File: config.mk
export PLATFORM = asap7
export DESIGN_NAME = puf_seq_ctrl_flat
export DESIGN_NICKNAME = d
export VERILOG_FILES = /design/src/rtl/puf_seq_ctrl_if.sv /design/src/rtl/puf_seq_ctrl.sv /design/src/flat_wrapper.sv
export SDC_FILE = /design/constraint.sdc
export NUM_CORES = 1
export LEC_CHECK = 0
export BUFFER_PORTS_ARGS = -buffer_cell BUFx2_ASAP7_75t_R
export CORE_ASPECT_RATIO = 1.1
export CORE_MARGIN = 1
export CORE_UTILIZATION = 35
export CORNER = TC
export DETAILED_ROUTE_END_ITERATION = 12
export GPL_TIMING_DRIVEN = 1
export PLACE_DENSITY = 0.62
export SLEW_MARGIN = 5
export SYNTH_ARGS = -nofsm -noshare
export SYNTH_HDL_FRONTEND = slang
export SYNTH_SLANG_ARGS = --single-unit
File: constraint.sdc
# times in ps, capacitances in fF
create_clock -name clk -period 610 [get_ports clk]
set_input_delay 152.5 -clock clk [delete_from_list [all_inputs] [get_ports clk]]
set_output_delay 152.5 -clock clk [all_outputs]
set_load 0.5 [all_outputs]
File: src/rtl/puf_seq_ctrl_if.sv
// puf_seq_ctrl_if: request/response valid-ready handshake between host logic and the PUF sequencer
interface puf_seq_ctrl_if #(
  parameter int CHAL_W = 32,
  parameter int RESP_W = 16
);
  logic              req_valid;
  logic              req_ready;
  logic [CHAL_W-1:0] req_chal;
  logic [1:0]        req_sel;
  logic [1:0]        req_len;
  logic              rsp_valid;
  logic              rsp_ready;
  logic [RESP_W-1:0] rsp_data;
  logic              rsp_so;
  modport master (
    output req_valid, req_chal, req_sel, req_len, rsp_ready,
    input  req_ready, rsp_valid, rsp_data, rsp_so
  );
  modport slave (
    input  req_valid, req_chal, req_sel, req_len, rsp_ready,
    output req_ready, rsp_valid, rsp_data, rsp_so
  );
endinterface

File: src/rtl/puf_seq_ctrl.sv
// puf_seq_ctrl: loads a challenge into the PUF chain, resets and evaluates it, then shifts out the response
module puf_seq_ctrl #(
  parameter int CHAL_W   = 32,
  parameter int RESP_W   = 16,
  parameter int EVAL_CYC = 8,
  parameter int RST_CYC  = 2
) (
  input  logic             clk,
  input  logic             reset,
  input  logic             abort,
  puf_seq_ctrl_if.slave    bus,
  output logic             busy,
  output logic             puf_reset,
  output logic [1:0]       puf_sel,
  output logic [1:0]       puf_length,
  output logic             puf_si,
  output logic             puf_rstn,
  output logic             puf_clk_en,
  input  logic             puf_out,
  input  logic             puf_so
);
  localparam int EMAX = EVAL_CYC << 3;
  localparam int M1   = CHAL_W > RESP_W ? CHAL_W : RESP_W;
  localparam int MAXC = M1 > EMAX ? M1 : EMAX;
  localparam int CW   = $clog2(MAXC + 1);
  typedef enum logic [2:0] {IDLE, LOAD, ARM, EVAL, CAPT, DONE} state_t;
  state_t state, state_n;
  logic [CW-1:0] cnt, cnt_n;
  logic [CHAL_W-1:0] chal;
  logic accept, abort_hit, last;
  always_comb begin
    accept    = bus.req_valid && bus.req_ready;
    abort_hit = abort && state != IDLE;
    last      = (state == LOAD) ? cnt == CW'(CHAL_W - 1) :
                (state == ARM)  ? cnt == CW'(RST_CYC - 1) :
                (state == EVAL) ? cnt == CW'((EVAL_CYC << puf_length) - 1) :
                (state == CAPT) ? cnt == CW'(RESP_W - 1) : 1'b0;
    state_n   = abort_hit ? IDLE :
                (state == IDLE) ? (accept ? LOAD : IDLE) :
                (state == DONE) ? ((bus.rsp_valid && bus.rsp_ready) ? IDLE : DONE) :
                last ? state_t'(state + 3'd1) : state;
    cnt_n     = (state_n != state || state == IDLE || state == DONE) ? '0 : cnt + 1'b1;
  end
  // Outputs are registered from next-state values so they line up with the state they belong to
  always_ff @(posedge clk) begin
    if (reset) begin
      state         <= IDLE;
      cnt           <= '0;
      chal          <= '0;
      bus.req_ready <= 1'b0;
      bus.rsp_valid <= 1'b0;
      bus.rsp_data  <= '0;
      bus.rsp_so    <= 1'b0;
      busy          <= 1'b0;
      puf_reset     <= 1'b1;
      puf_sel       <= '0;
      puf_length    <= '0;
      puf_si        <= 1'b0;
      puf_rstn      <= 1'b0;
      puf_clk_en    <= 1'b0;
    end else begin
      state         <= state_n;
      cnt           <= cnt_n;
      chal          <= accept ? bus.req_chal << 1 : (state == LOAD) ? chal << 1 : chal;
      puf_sel       <= accept ? bus.req_sel : puf_sel;
      puf_length    <= accept ? bus.req_len : puf_length;
      puf_si        <= (state_n == LOAD) && (accept ? bus.req_chal[CHAL_W-1] : chal[CHAL_W-1]);
      puf_clk_en    <= state_n == LOAD || state_n == CAPT;
      puf_rstn      <= state_n != ARM;
      puf_reset     <= abort_hit;
      busy          <= state_n != IDLE;
      // One idle cycle after leaving DONE or aborting before a new request is taken
      bus.req_ready <= state == IDLE && state_n == IDLE;
      bus.rsp_valid <= state_n == DONE;
      bus.rsp_so    <= (state == LOAD && last) ? puf_so : bus.rsp_so;
      bus.rsp_data  <= (state == CAPT && !abort_hit) ? {bus.rsp_data[RESP_W-2:0], puf_out} : bus.rsp_data;
    end
  end
endmodule
File: src/flat_wrapper.sv
// flat-port wrapper written by rule: the top's interface ports become plain ports
module puf_seq_ctrl_flat 
#(
  parameter int CHAL_W   = 32,
  parameter int RESP_W   = 16,
  parameter int EVAL_CYC = 8,
  parameter int RST_CYC  = 2
)
  (clk, reset, abort, busy, puf_reset, puf_sel, puf_length, puf_si, puf_rstn, puf_clk_en, puf_out, puf_so, bus_req_valid, bus_req_chal, bus_req_sel, bus_req_len, bus_rsp_ready, bus_req_ready, bus_rsp_valid, bus_rsp_data, bus_rsp_so);
  puf_seq_ctrl_if #(.CHAL_W(CHAL_W), .RESP_W(RESP_W)) bus_i ();
  input  logic clk;
  input  logic reset;
  input  logic abort;
  output logic busy;
  output logic puf_reset;
  output logic [1:0] puf_sel;
  output logic [1:0] puf_length;
  output logic puf_si;
  output logic puf_rstn;
  output logic puf_clk_en;
  input  logic puf_out;
  input  logic puf_so;
  input wire logic [$bits(bus_i.req_valid)-1:0] bus_req_valid;
  input wire logic [$bits(bus_i.req_chal)-1:0] bus_req_chal;
  input wire logic [$bits(bus_i.req_sel)-1:0] bus_req_sel;
  input wire logic [$bits(bus_i.req_len)-1:0] bus_req_len;
  input wire logic [$bits(bus_i.rsp_ready)-1:0] bus_rsp_ready;
  output wire logic [$bits(bus_i.req_ready)-1:0] bus_req_ready;
  output wire logic [$bits(bus_i.rsp_valid)-1:0] bus_rsp_valid;
  output wire logic [$bits(bus_i.rsp_data)-1:0] bus_rsp_data;
  output wire logic [$bits(bus_i.rsp_so)-1:0] bus_rsp_so;
  assign bus_i.req_valid = bus_req_valid;
  assign bus_i.req_chal = bus_req_chal;
  assign bus_i.req_sel = bus_req_sel;
  assign bus_i.req_len = bus_req_len;
  assign bus_i.rsp_ready = bus_rsp_ready;
  assign bus_req_ready = bus_i.req_ready;
  assign bus_rsp_valid = bus_i.rsp_valid;
  assign bus_rsp_data = bus_i.rsp_data;
  assign bus_rsp_so = bus_i.rsp_so;
  puf_seq_ctrl #(.CHAL_W(CHAL_W), .RESP_W(RESP_W), .EVAL_CYC(EVAL_CYC), .RST_CYC(RST_CYC)) u_core (.clk(clk), .reset(reset), .abort(abort), .bus(bus_i), .busy(busy), .puf_reset(puf_reset), .puf_sel(puf_sel), .puf_length(puf_length), .puf_si(puf_si), .puf_rstn(puf_rstn), .puf_clk_en(puf_clk_en), .puf_out(puf_out), .puf_so(puf_so));
endmodule
==> flow_summary_export.csv, run 1 <==
group,metric,value,unit
status,outcome,"finished clean",
power_and_ir_drop,p_leak,0.0554,uW
die,die_width,13.6,um
logic_synthesis,synth_flop_cell,"DFFHQNx1",
grt,grt.total_usage,0.0624,
clocking,cts_buffer_depth,2,
drt,wl_per_cell,1.72,um
die,start_util,0.360,
placement,hpwl,670,um
drt,drtIter0Drc,127,
timing,tightest_slew,210,ps
logic_synthesis,syn_inst,421,
placement,dp.cells,554,
finish,fin_cells,570,
critical_path,cpMaxStageDelayCell,"DFFHQNx1",
critical_path,worstSetupEndpointType,"flip-flop",
die,dieArea,199,um2
clocking,cts_buffers,9,
critical_path,cp-start-kind,"flip-flop",
die,io_pins,71,
timing,rsz0062_at_grt,"no",
timing,timing.final.crit_share,0.615,
logic_synthesis,synth-seq-cells,69,
finish,area_growth,15.4,%
clocking,clock-sinks,69,
grt,grt-ovfl-total,0,
timing,drv_slew,0,
drt,wl_m4,79,um
finish,insertedDiodeCount,0,
drt,wirelength,979,um
placement,pre_cts_ws,202,ps
critical_path,crit_required,669,ps
critical_path,crit_type,"reg -> reg",
clocking,cts_setup_buffers,0,
clocking,clk_latency,64,ps
logic_synthesis,synthTopCellsByArea,"DFFHQNx1 (39%), OA211x2 (12%), AO21x1 (7.0%)",
timing,hold_viol,0,
critical_path,r2r_cells,6,
clocking,cts_tree,"built",
timing,fin_tns_setup,0,ps
logic_synthesis,synth_area_leader_cell,"DFFHQNx1",
critical_path,timing.rr.end,"u_core.cnt[3]",
worst_hold_path,whs_endpoint,"u_core.chal[1]",
die,die_h,14.7,um
timing,slew_headroom,0.345,
finish,finalCoreUtilization,0.415,
logic_synthesis,postSynth.asyncResetShare,0,
critical_path,crit_chain,"INVx1 -> OR3x1 -> OR3x1 -> NAND3x1 -> AOI221x1 -> AND4x2",
logic_synthesis,syn_nets,464,
critical_path,path_buf_inv,1,
critical_path,rr_startpoint,"u_core.state[1]",
logic_synthesis,synth.distinct_cells,32,
worst_hold_path,hold_start,"u_core.chal[1]",
critical_path,crit_path_max_fanout,18,
drt,first_pass_iters,3,
critical_path,arrival,434,ps
flow_run,max-cap-violations,0,
power_and_ir_drop,p_per_area,5380,nW/um2
critical_path,path_delay_family,"simple AND/OR/NAND/NOR gates",
drt,drc_errors,0,
drt,wl_m3,450,um
timing,clock.fmax,2.66,GHz
die,core_area,143,um2
die,rows,46,
critical_path,critPathMostFrequentCell,"OR3x1",
timing,setup_viol,0,
clocking,cts.htree.levels,3,
placement,gp_congestion,0.544,
finish,fin_nets,516,
clocking,cts-resized-gates,0,
clocking,clkSlewWorstSetupHoldPaths,24,ps
timing,fin_skew,4.07,ps
placement,numPortBuffers,70,
power_and_ir_drop,finalPower,319,uW
logic_synthesis,avgSynthCellArea,0.122,um2
clocking,postCtsHoldBufs,0,
logic_synthesis,seq_area_frac_synth,0.392,
clocking,cts-root-buf,"BUFx4",
drt,via_per_inst,6.48,
grt,grt_max_degree,62,
timing,finalWorstSetupSlack,235,ps
critical_path,slowest_delay,93,ps
drt,wl_m2,400,um
logic_synthesis,synth_warnings,1,
finish,drive_gt1_frac,0.412,
critical_path,r2r_slack,235,ps
timing,fin_crit,375,ps
logic_synthesis,synth_top_area_frac,0.392,
logic_synthesis,mappedNetlistArea,51.4,um2
grt,grt_pass1_wl,1590,um
power_and_ir_drop,peakVddDrop,1.61,mV
drt,vias,3696,
worst_hold_path,hold_path_class,"reg -> reg",
grt,grt_pass1_vias,3548,
worst_hold_path,whs_path_depth,2,
drt,ant_nets,0,
-- cell usage after synthesis (3+ instances only) --
master	n
XOR2x2	3
AND3x2	3
AND4x1	3
AND2x2	33
AOI21x1	4
AO21x1	41
OA31x2	4
AND3x1	14
AND4x2	4
OA211x2	53
INVx1	70
NOR2x1	7
DFFHQNx1	69
BUFx2	27
OR2x2	3
NAND2x1	40
OR3x1	21
-- power by group --
| part | switching [uW] | internal [uW] | leakage, uW |
|---|---|---|---|
| Sequential | 5.28 | 144 | 0.0153 |
| Clock | 53.8 | 60.3 | 0.00288 |
| Combinational | 23.7 | 31.0 | 0.0372 |
-- sequential cells by signal, indices dropped and copies added, names as in the netlist, 2 cells and up --
name,flops
u_core.puf_sel,2
u_core.cnt,7
u_core.chal,31
u_core.bus.rsp_data,16
u_core.puf_length,2
u_core.state,3
-- worst register-to-register path: cells and delay by family (launching register included) --
family | cells | stage delay, ps
and+or+nand+nor | 4 | 198
DFF | 1 | 93
AOI/OAI and AO/OA | 1 | 43
buffers and inverters | 1 | 38
-- worst max path at each step --
stage,startpoint,end,slack (ps),cells past startpoint
2_1_floorplan,bus_req_valid,u_core.cnt[5],268,6
3_3_place_gp,bus_req_valid,u_core.cnt[5],201,6
3_5_place_dp,bus_req_valid,u_core.cnt[5],202,6
4_1_cts,u_core.state[1],u_core.cnt[3],236,6
5_1_grt,u_core.state[1],u_core.cnt[3],219,6
6_report,u_core.state[1],u_core.cnt[3],235,6
-- cells by family (layout without fill, tap and decap cells) --
| group | count (synthesis) | after routing | share of synthesized area |
|---|---|---|---|
| buffers and inverters | 102 | 159 | 0.108 |
| DFF | 69 | 69 | 0.392 |
| and+or+nand+nor | 136 | 136 | 0.242 |
| AOI/OAI and AO/OA | 111 | 111 | 0.249 |
| xor gates and xnor gates | 3 | 3 | 0.00937 |
-- through the flow --
step | cell area (um2) | hold WS (ps)
detailed placement | 56.9 | 71.8
global route | 59.3 | 74.9
global placement | 56.9 | 71.7
finish | 59.3 | 70.8
floorplan | 51.4 | 65.0
CTS | 59.3 | 72.0
-- cell type report --
class,instances,area [um2]
clock inverter,4,0.598
clock buffer,12,1.76
sequential,69,20.1
fill,726,83.6
tap,92,2.68
multi-input combinational,250,25.7
inverter,71,3.12
timing repair buffer,72,5.28
-- cells in the final DEF, fill, tap and decap left out, types with 4 or more instances in the layout --
cell type  count
DFFHQNx1      69
AND4x2         4
AOI21x1        4
NAND2x1       40
OA31x2         4
NOR2x1         7
INVx1         70
AND2x2        33
AND3x1        14
OA211x2       53
BUFx4          9
OR3x1         21
AO21x1        41
BUFx2         70
-- routing by layer --
| layer | part of all wire | vias to the layer above | GRT usage |
|---|---|---|---|
| M7 | 0 | - | 0 |
| M6 | 0 | 0 | 0 |
| M5 | 0.049 | 0 | 0.0303 |
| M4 | 0.081 | 42 | 0.0214 |
| M3 | 0.46 | 175 | 0.119 |
| M2 | 0.41 | 1963 | 0.135 |
| M1 | - | 1516 | - |
Note: power is estimated with default switching activity, not from simulation.
==> run 2, diff against run 1 <==
clock period = 390 ps   (was 610 ps; I/O delays follow)
==> run 2 against run 1 <==
Net effect: die area did not move; sequential share of layout area fell by 0.17 points; worst hold slack got worse by 23 ps; largest cell class unchanged; register-to-register slack got worse by 180 ps; wire length rose by 1.4%; setup slack got worse by 180 ps; total power rose by 49%; highest routed layer unchanged; sequential power rose by 55%; core utilization rose by 0.21 points.
==> flow_summary_export.csv, run 2 (same netlist as run 1, synthesis figures left out) <==
group,metric,value,unit
status,outcome,"finished clean",
clocking,cts.htree.levels,3,
timing,fin_skew,4.40,ps
critical_path,worstSetupEndpointType,"flip-flop",
finish,seqCellArea,20.1,um2
timing,setup_viol,0,
drt,vias,3680,
timing,rsz0062_at_grt,"no",
critical_path,crit_required,453,ps
grt,grt.total_usage,0.0642,
clocking,cts-resized-gates,0,
clocking,postCtsHoldBufs,0,
finish,fin_cells,579,
critical_path,crit_path_max_fanout,7,
finish,drive_gt1_frac,0.423,
finish,fin_nets,525,
finish,multi_input_area,25.7,um2
drt,ant_nets,0,
placement,numPortBuffers,70,
critical_path,crit_chain,"OR5x1 -> OR5x1 -> OA31x2 -> NAND3x1 -> AOI221x1 -> AND4x2",
die,io_pins,71,
placement,hpwl,688,um
die,dieArea,199,um2
clocking,cts_tree,"built",
die,core_area,143,um2
critical_path,arrival,400,ps
timing,slew_headroom,0.621,
critical_path,slowest_delay,77,ps
critical_path,cp-start-kind,"flip-flop",
power_and_ir_drop,peakVddDrop,1.94,mV
critical_path,path_buf_inv,0,
critical_path,path_delay_family,"simple AND/OR/NAND/NOR gates",
power_and_ir_drop,p_leak,0.0566,uW
placement,gp_congestion,0.514,
clocking,cts_buffer_depth,2,
clocking,clkSlewWorstSetupHoldPaths,24,ps
clocking,clock-sinks,69,
die,die_width,13.6,um
finish,reg_top3,"u_core.chal: 31 flops, u_core.bus.rsp_data: 16 flops, u_core.cnt: 7 flops",
die,die_h,14.7,um
drt,drc_errors,0,
grt,grt_pass1_wl,1620,um
grt,grt_max_degree,62,
flow_run,max-cap-violations,0,
placement,dp.cells,563,
die,start_util,0.360,
critical_path,critPathMostFrequentCell,"OR5x1",
worst_hold_path,hold_path_class,"in -> reg",
drt,wirelength,993,um
clocking,cts_buffers,9,
timing,fin_tns_setup,0,ps
finish,mostFrequentLayoutCells,"INVx1 (70), BUFx2 (70), DFFHQNx1 (69), OA211x2 (53), AO21x1 (41)",
timing,clock.fmax,2.97,GHz
die,rows,46,
grt,grt-ovfl-total,0,
placement,pre_cts_ws,56.6,ps
power_and_ir_drop,p_per_area,7990,nW/um2
timing,fin_crit,337,ps
grt,grt_pass1_vias,3557,
timing,hold_viol,0,
drt,first_pass_iters,4,
clocking,cts_setup_buffers,0,
timing,tightest_slew,121,ps
clocking,clk_latency,64,ps
critical_path,cpMaxStageDelayCell,"DFFHQNx1",
drt,via_per_inst,6.36,
finish,insertedDiodeCount,0,
drt,wl_per_cell,1.72,um
clocking,cts-root-buf,"BUFx4",
finish,area_growth,16.0,%
finish,regMostFlops,"u_core.chal",
finish,finalCoreUtilization,0.417,
finish,largest_reg_flops,31,
drt,drtIter0Drc,108,
critical_path,crit_type,"reg -> reg",
timing,finalWorstSetupSlack,52.9,ps
timing,drv_slew,0,
timing,timing.final.crit_share,0.864,
finish,fillers,721,
## run 2: cell count changes in the layout (fill, tap and decap cells not counted), sizes merged
cell,change
BUF,+8
CKINVDC,-1
INV,+2
## run 2: worst reg2reg max path, stage by stage (launching register included)
cell and delay [ps]:
DFFHQNx1 77, OR5x1 64, OR5x1 60, OA31x2 38, NAND3x1 20, AOI221x1 41, AND4x2 36
## run 2: metrics by stage
stage | power [uW] | hold slack [ps] | cell area (um2)
6_report | 476 | 47.6 | 59.6
3_5_place_dp | 330 | 68.9 | 57.7
5_1_grt | 491 | 44.5 | 59.6
2_1_floorplan | 314 | 65.0 | 51.4
3_3_place_gp | 329 | 68.6 | 57.7
4_1_cts | 479 | 45.3 | 59.6
## run 2: power breakdown
group          leakage (uW)  total (uW)  switching (uW)  internal, uW
combinational        0.0389        87.6            38.5          49.1
sequential           0.0153         233            7.33           226
clock               0.00230         155            84.6          70.5
total                0.0566         476             130           345
## run 2: area by class of cell
cell class                      count  area share
Clock buffer                       11      0.0223
Clock inverter                      5     0.00832
Inverter                           71      0.0524
Multi-Input combinational cell    250       0.431
Sequential cell                    69       0.338
Tap cell                           92      0.0450
Timing Repair Buffer               81       0.103
## run 2: metal layers
layer  track usage  wire length, um  share of wire
M2           0.137              392           0.39
M3           0.124              460           0.46
M4          0.0234               90          0.091
M5          0.0307               50          0.050
M6               0                0              0
M7               0                0              0
## run 2: path summary, 6_finish.rpt
kind	from	end	slack [ps]	cells past startpoint
setup / recovery	u_core.cnt[1]	u_core.cnt[2]	53	6
hold / removal	reset	u_core.chal[1]	48	2
setup reg to reg	u_core.cnt[1]	u_core.cnt[2]	53	6
hold reg to reg	u_core.chal[1]	u_core.chal[1]	69	2
==> run 3, diff against run 2 <==
BUFFER_PORTS_ARGS = -buffer_cell BUFx4_ASAP7_75t_R   (was -buffer_cell BUFx2_ASAP7_75t_R)
==> run 3 against run 2 <==
Net effect: combinational power is 5.1% higher; core utilization increased by 1.8 points; via count up 1.1%; critical path type unchanged; clock skew down 0.47 ps.
==> flow_summary_export.csv, run 3 (same netlist as run 1, synthesis figures left out) <==
group,metric,value,unit
drt,wl_m2,401,um
finish,fillers,728,
clocking,cts-root-buf,"BUFx4",
timing,drv_slew,0,
timing,fin_tns_setup,0,ps
timing,clock.fmax,2.96,GHz
grt,grt_max_degree,54,
timing,hold_viol,0,
finish,finalCoreUtilization,0.435,
grt,grt-ovfl-total,0,
critical_path,r2r_cells,6,
finish,insertedDiodeCount,0,
clocking,clkSlewWorstSetupHoldPaths,23,ps
grt,grt_pass1_wl,1590,um
critical_path,crit_path_max_fanout,7,
finish,reg_top3,"u_core.chal: 31 flops, u_core.bus.rsp_data: 16 flops, u_core.cnt: 7 flops",
timing,fin_skew,3.92,ps
timing,finalWorstSetupSlack,52.6,ps
clocking,postCtsHoldBufs,0,
critical_path,crit_required,450,ps
drt,wl_m4,87,um
critical_path,r2r_slack,53,ps
clocking,cts.htree.levels,3,
drt,maxUsedRoutingLayer,"M5",
critical_path,cp-start-kind,"flip-flop",
drt,vias,3721,
critical_path,crit_start,"u_core.cnt[2]",
clocking,cts_buffer_depth,2,
die,die_h,14.7,um
finish,fin_cells,579,
timing,fin_crit,337,ps
drt,wirelength,984,um
critical_path,cp-endpoint,"u_core.cnt[0]",
finish,largest_reg_flops,31,
timing,timing.final.crit_share,0.865,
power_and_ir_drop,peakVddDrop,2.82,mV
worst_hold_path,hold_path_class,"in -> reg",
critical_path,cpMaxStageDelayCell,"DFFHQNx1",
critical_path,timing.rr.end,"u_core.cnt[0]",
status,outcome,"finished clean",
placement,hpwl,677,um
clocking,cts_setup_buffers,0,
finish,fin_nets,526,
finish,final_common_cell,"BUFx4",
drt,ant_nets,0,
placement,gp_congestion,0.534,
clocking,cts_buffers,9,
drt,drtIter0Drc,53,
drt,wl_m3,442,um
placement,numPortBuffers,70,
critical_path,worstSetupEndpointType,"flip-flop",
placement,dp.cells,564,
clocking,clock-sinks,69,
critical_path,slowest_delay,71,ps
clocking,cts_tree,"built",
timing,hold_slack,50.2,ps
critical_path,rr_startpoint,"u_core.cnt[2]",
die,dieArea,199,um2
drt,drc_errors,0,
die,die_width,13.6,um
drt,wl_per_cell,1.70,um
timing,tightest_slew,119,ps
drt,first_pass_iters,2,
die,io_pins,71,
clocking,cts-resized-gates,0,
critical_path,critPathMostFrequentCell,"OR5x1",
die,rows,46,
critical_path,crit_type,"reg -> reg",
placement,pre_cts_ws,59.8,ps
finish,regMostFlops,"u_core.chal",
grt,grt.total_usage,0.0632,
finish,area_growth,20.9,%
finish,drive_gt1_frac,0.423,
critical_path,arrival,398,ps
finish,mostFrequentLayoutCells,"BUFx4 (79), INVx1 (70), DFFHQNx1 (69), OA211x2 (53), AO21x1 (41)",
die,start_util,0.360,
critical_path,crit_chain,"OR5x1 -> OR5x1 -> OA31x2 -> NAND3x1 -> AOI221x1 -> AND3x2",
timing,slew_headroom,0.627,
timing,rsz0062_at_grt,"no",
power_and_ir_drop,p_leak,0.0623,uW
die,core_area,143,um2
flow_run,max-cap-violations,0,
power_and_ir_drop,p_per_area,8230,nW/um2
grt,grt_pass1_vias,3494,
clocking,clk_latency,63,ps
drt,via_per_inst,6.43,
timing,setup_viol,0,
==> run 3: how the worst min path moves through the flow <==
stage                        start              to  slack (ps)  cells past startpoint
floorplan           u_core.chal[1]  u_core.chal[1]          65                      2
global placement    u_core.chal[1]  u_core.chal[1]          73                      2
CTS                          reset  u_core.chal[1]          48                      2
finish                       reset  u_core.chal[1]          50                      2
global route                 reset  u_core.chal[1]          46                      2
detailed placement  u_core.chal[1]  u_core.chal[1]          73                      2
==> run 3: power breakdown <==
group          switching [uW]  internal, uW  total [uW]
Clock                    78.9           107         186
Combinational            37.8          54.2        92.1
Sequential               7.87           226         234
==> run 3: worst max-delay path, delay by kind of cell, from the launching register on <==
kind               cells  cell delay [ps]
and+or+nand+nor        4              180
AOI/OAI and AO/OA      2               83
DFF                    1               71
==> run 3: cell type report <==
cell class              instances  area (um2)  share of cell area
inverters                      71        3.12              0.0502
flip-flops and latches         69        20.1               0.324
multi-input cells             250        25.7               0.414
well taps                      92        2.68              0.0432
repair buffers                 82        8.25               0.133
clock buffers                  12        2.00              0.0322
clock inverters                 3       0.248             0.00399
==> run 3: through the flow <==
| step | cell area, um2 | total power (uW) |
|---|---|---|
| 6_report | 62.1 | 511 |
| 2_1_floorplan | 51.4 | 314 |
| 3_5_place_dp | 59.9 | 335 |
| 5_1_grt | 62.1 | 527 |
| 4_1_cts | 62.1 | 515 |
| 3_3_place_gp | 59.9 | 335 |
==> run 3: per-layer routing <==
layer  track usage  up-vias
M1               -     1535
M2           0.137     1976
M3           0.118      168
M4          0.0236       42
M5          0.0322        0
M6               0        0
M7               0        -
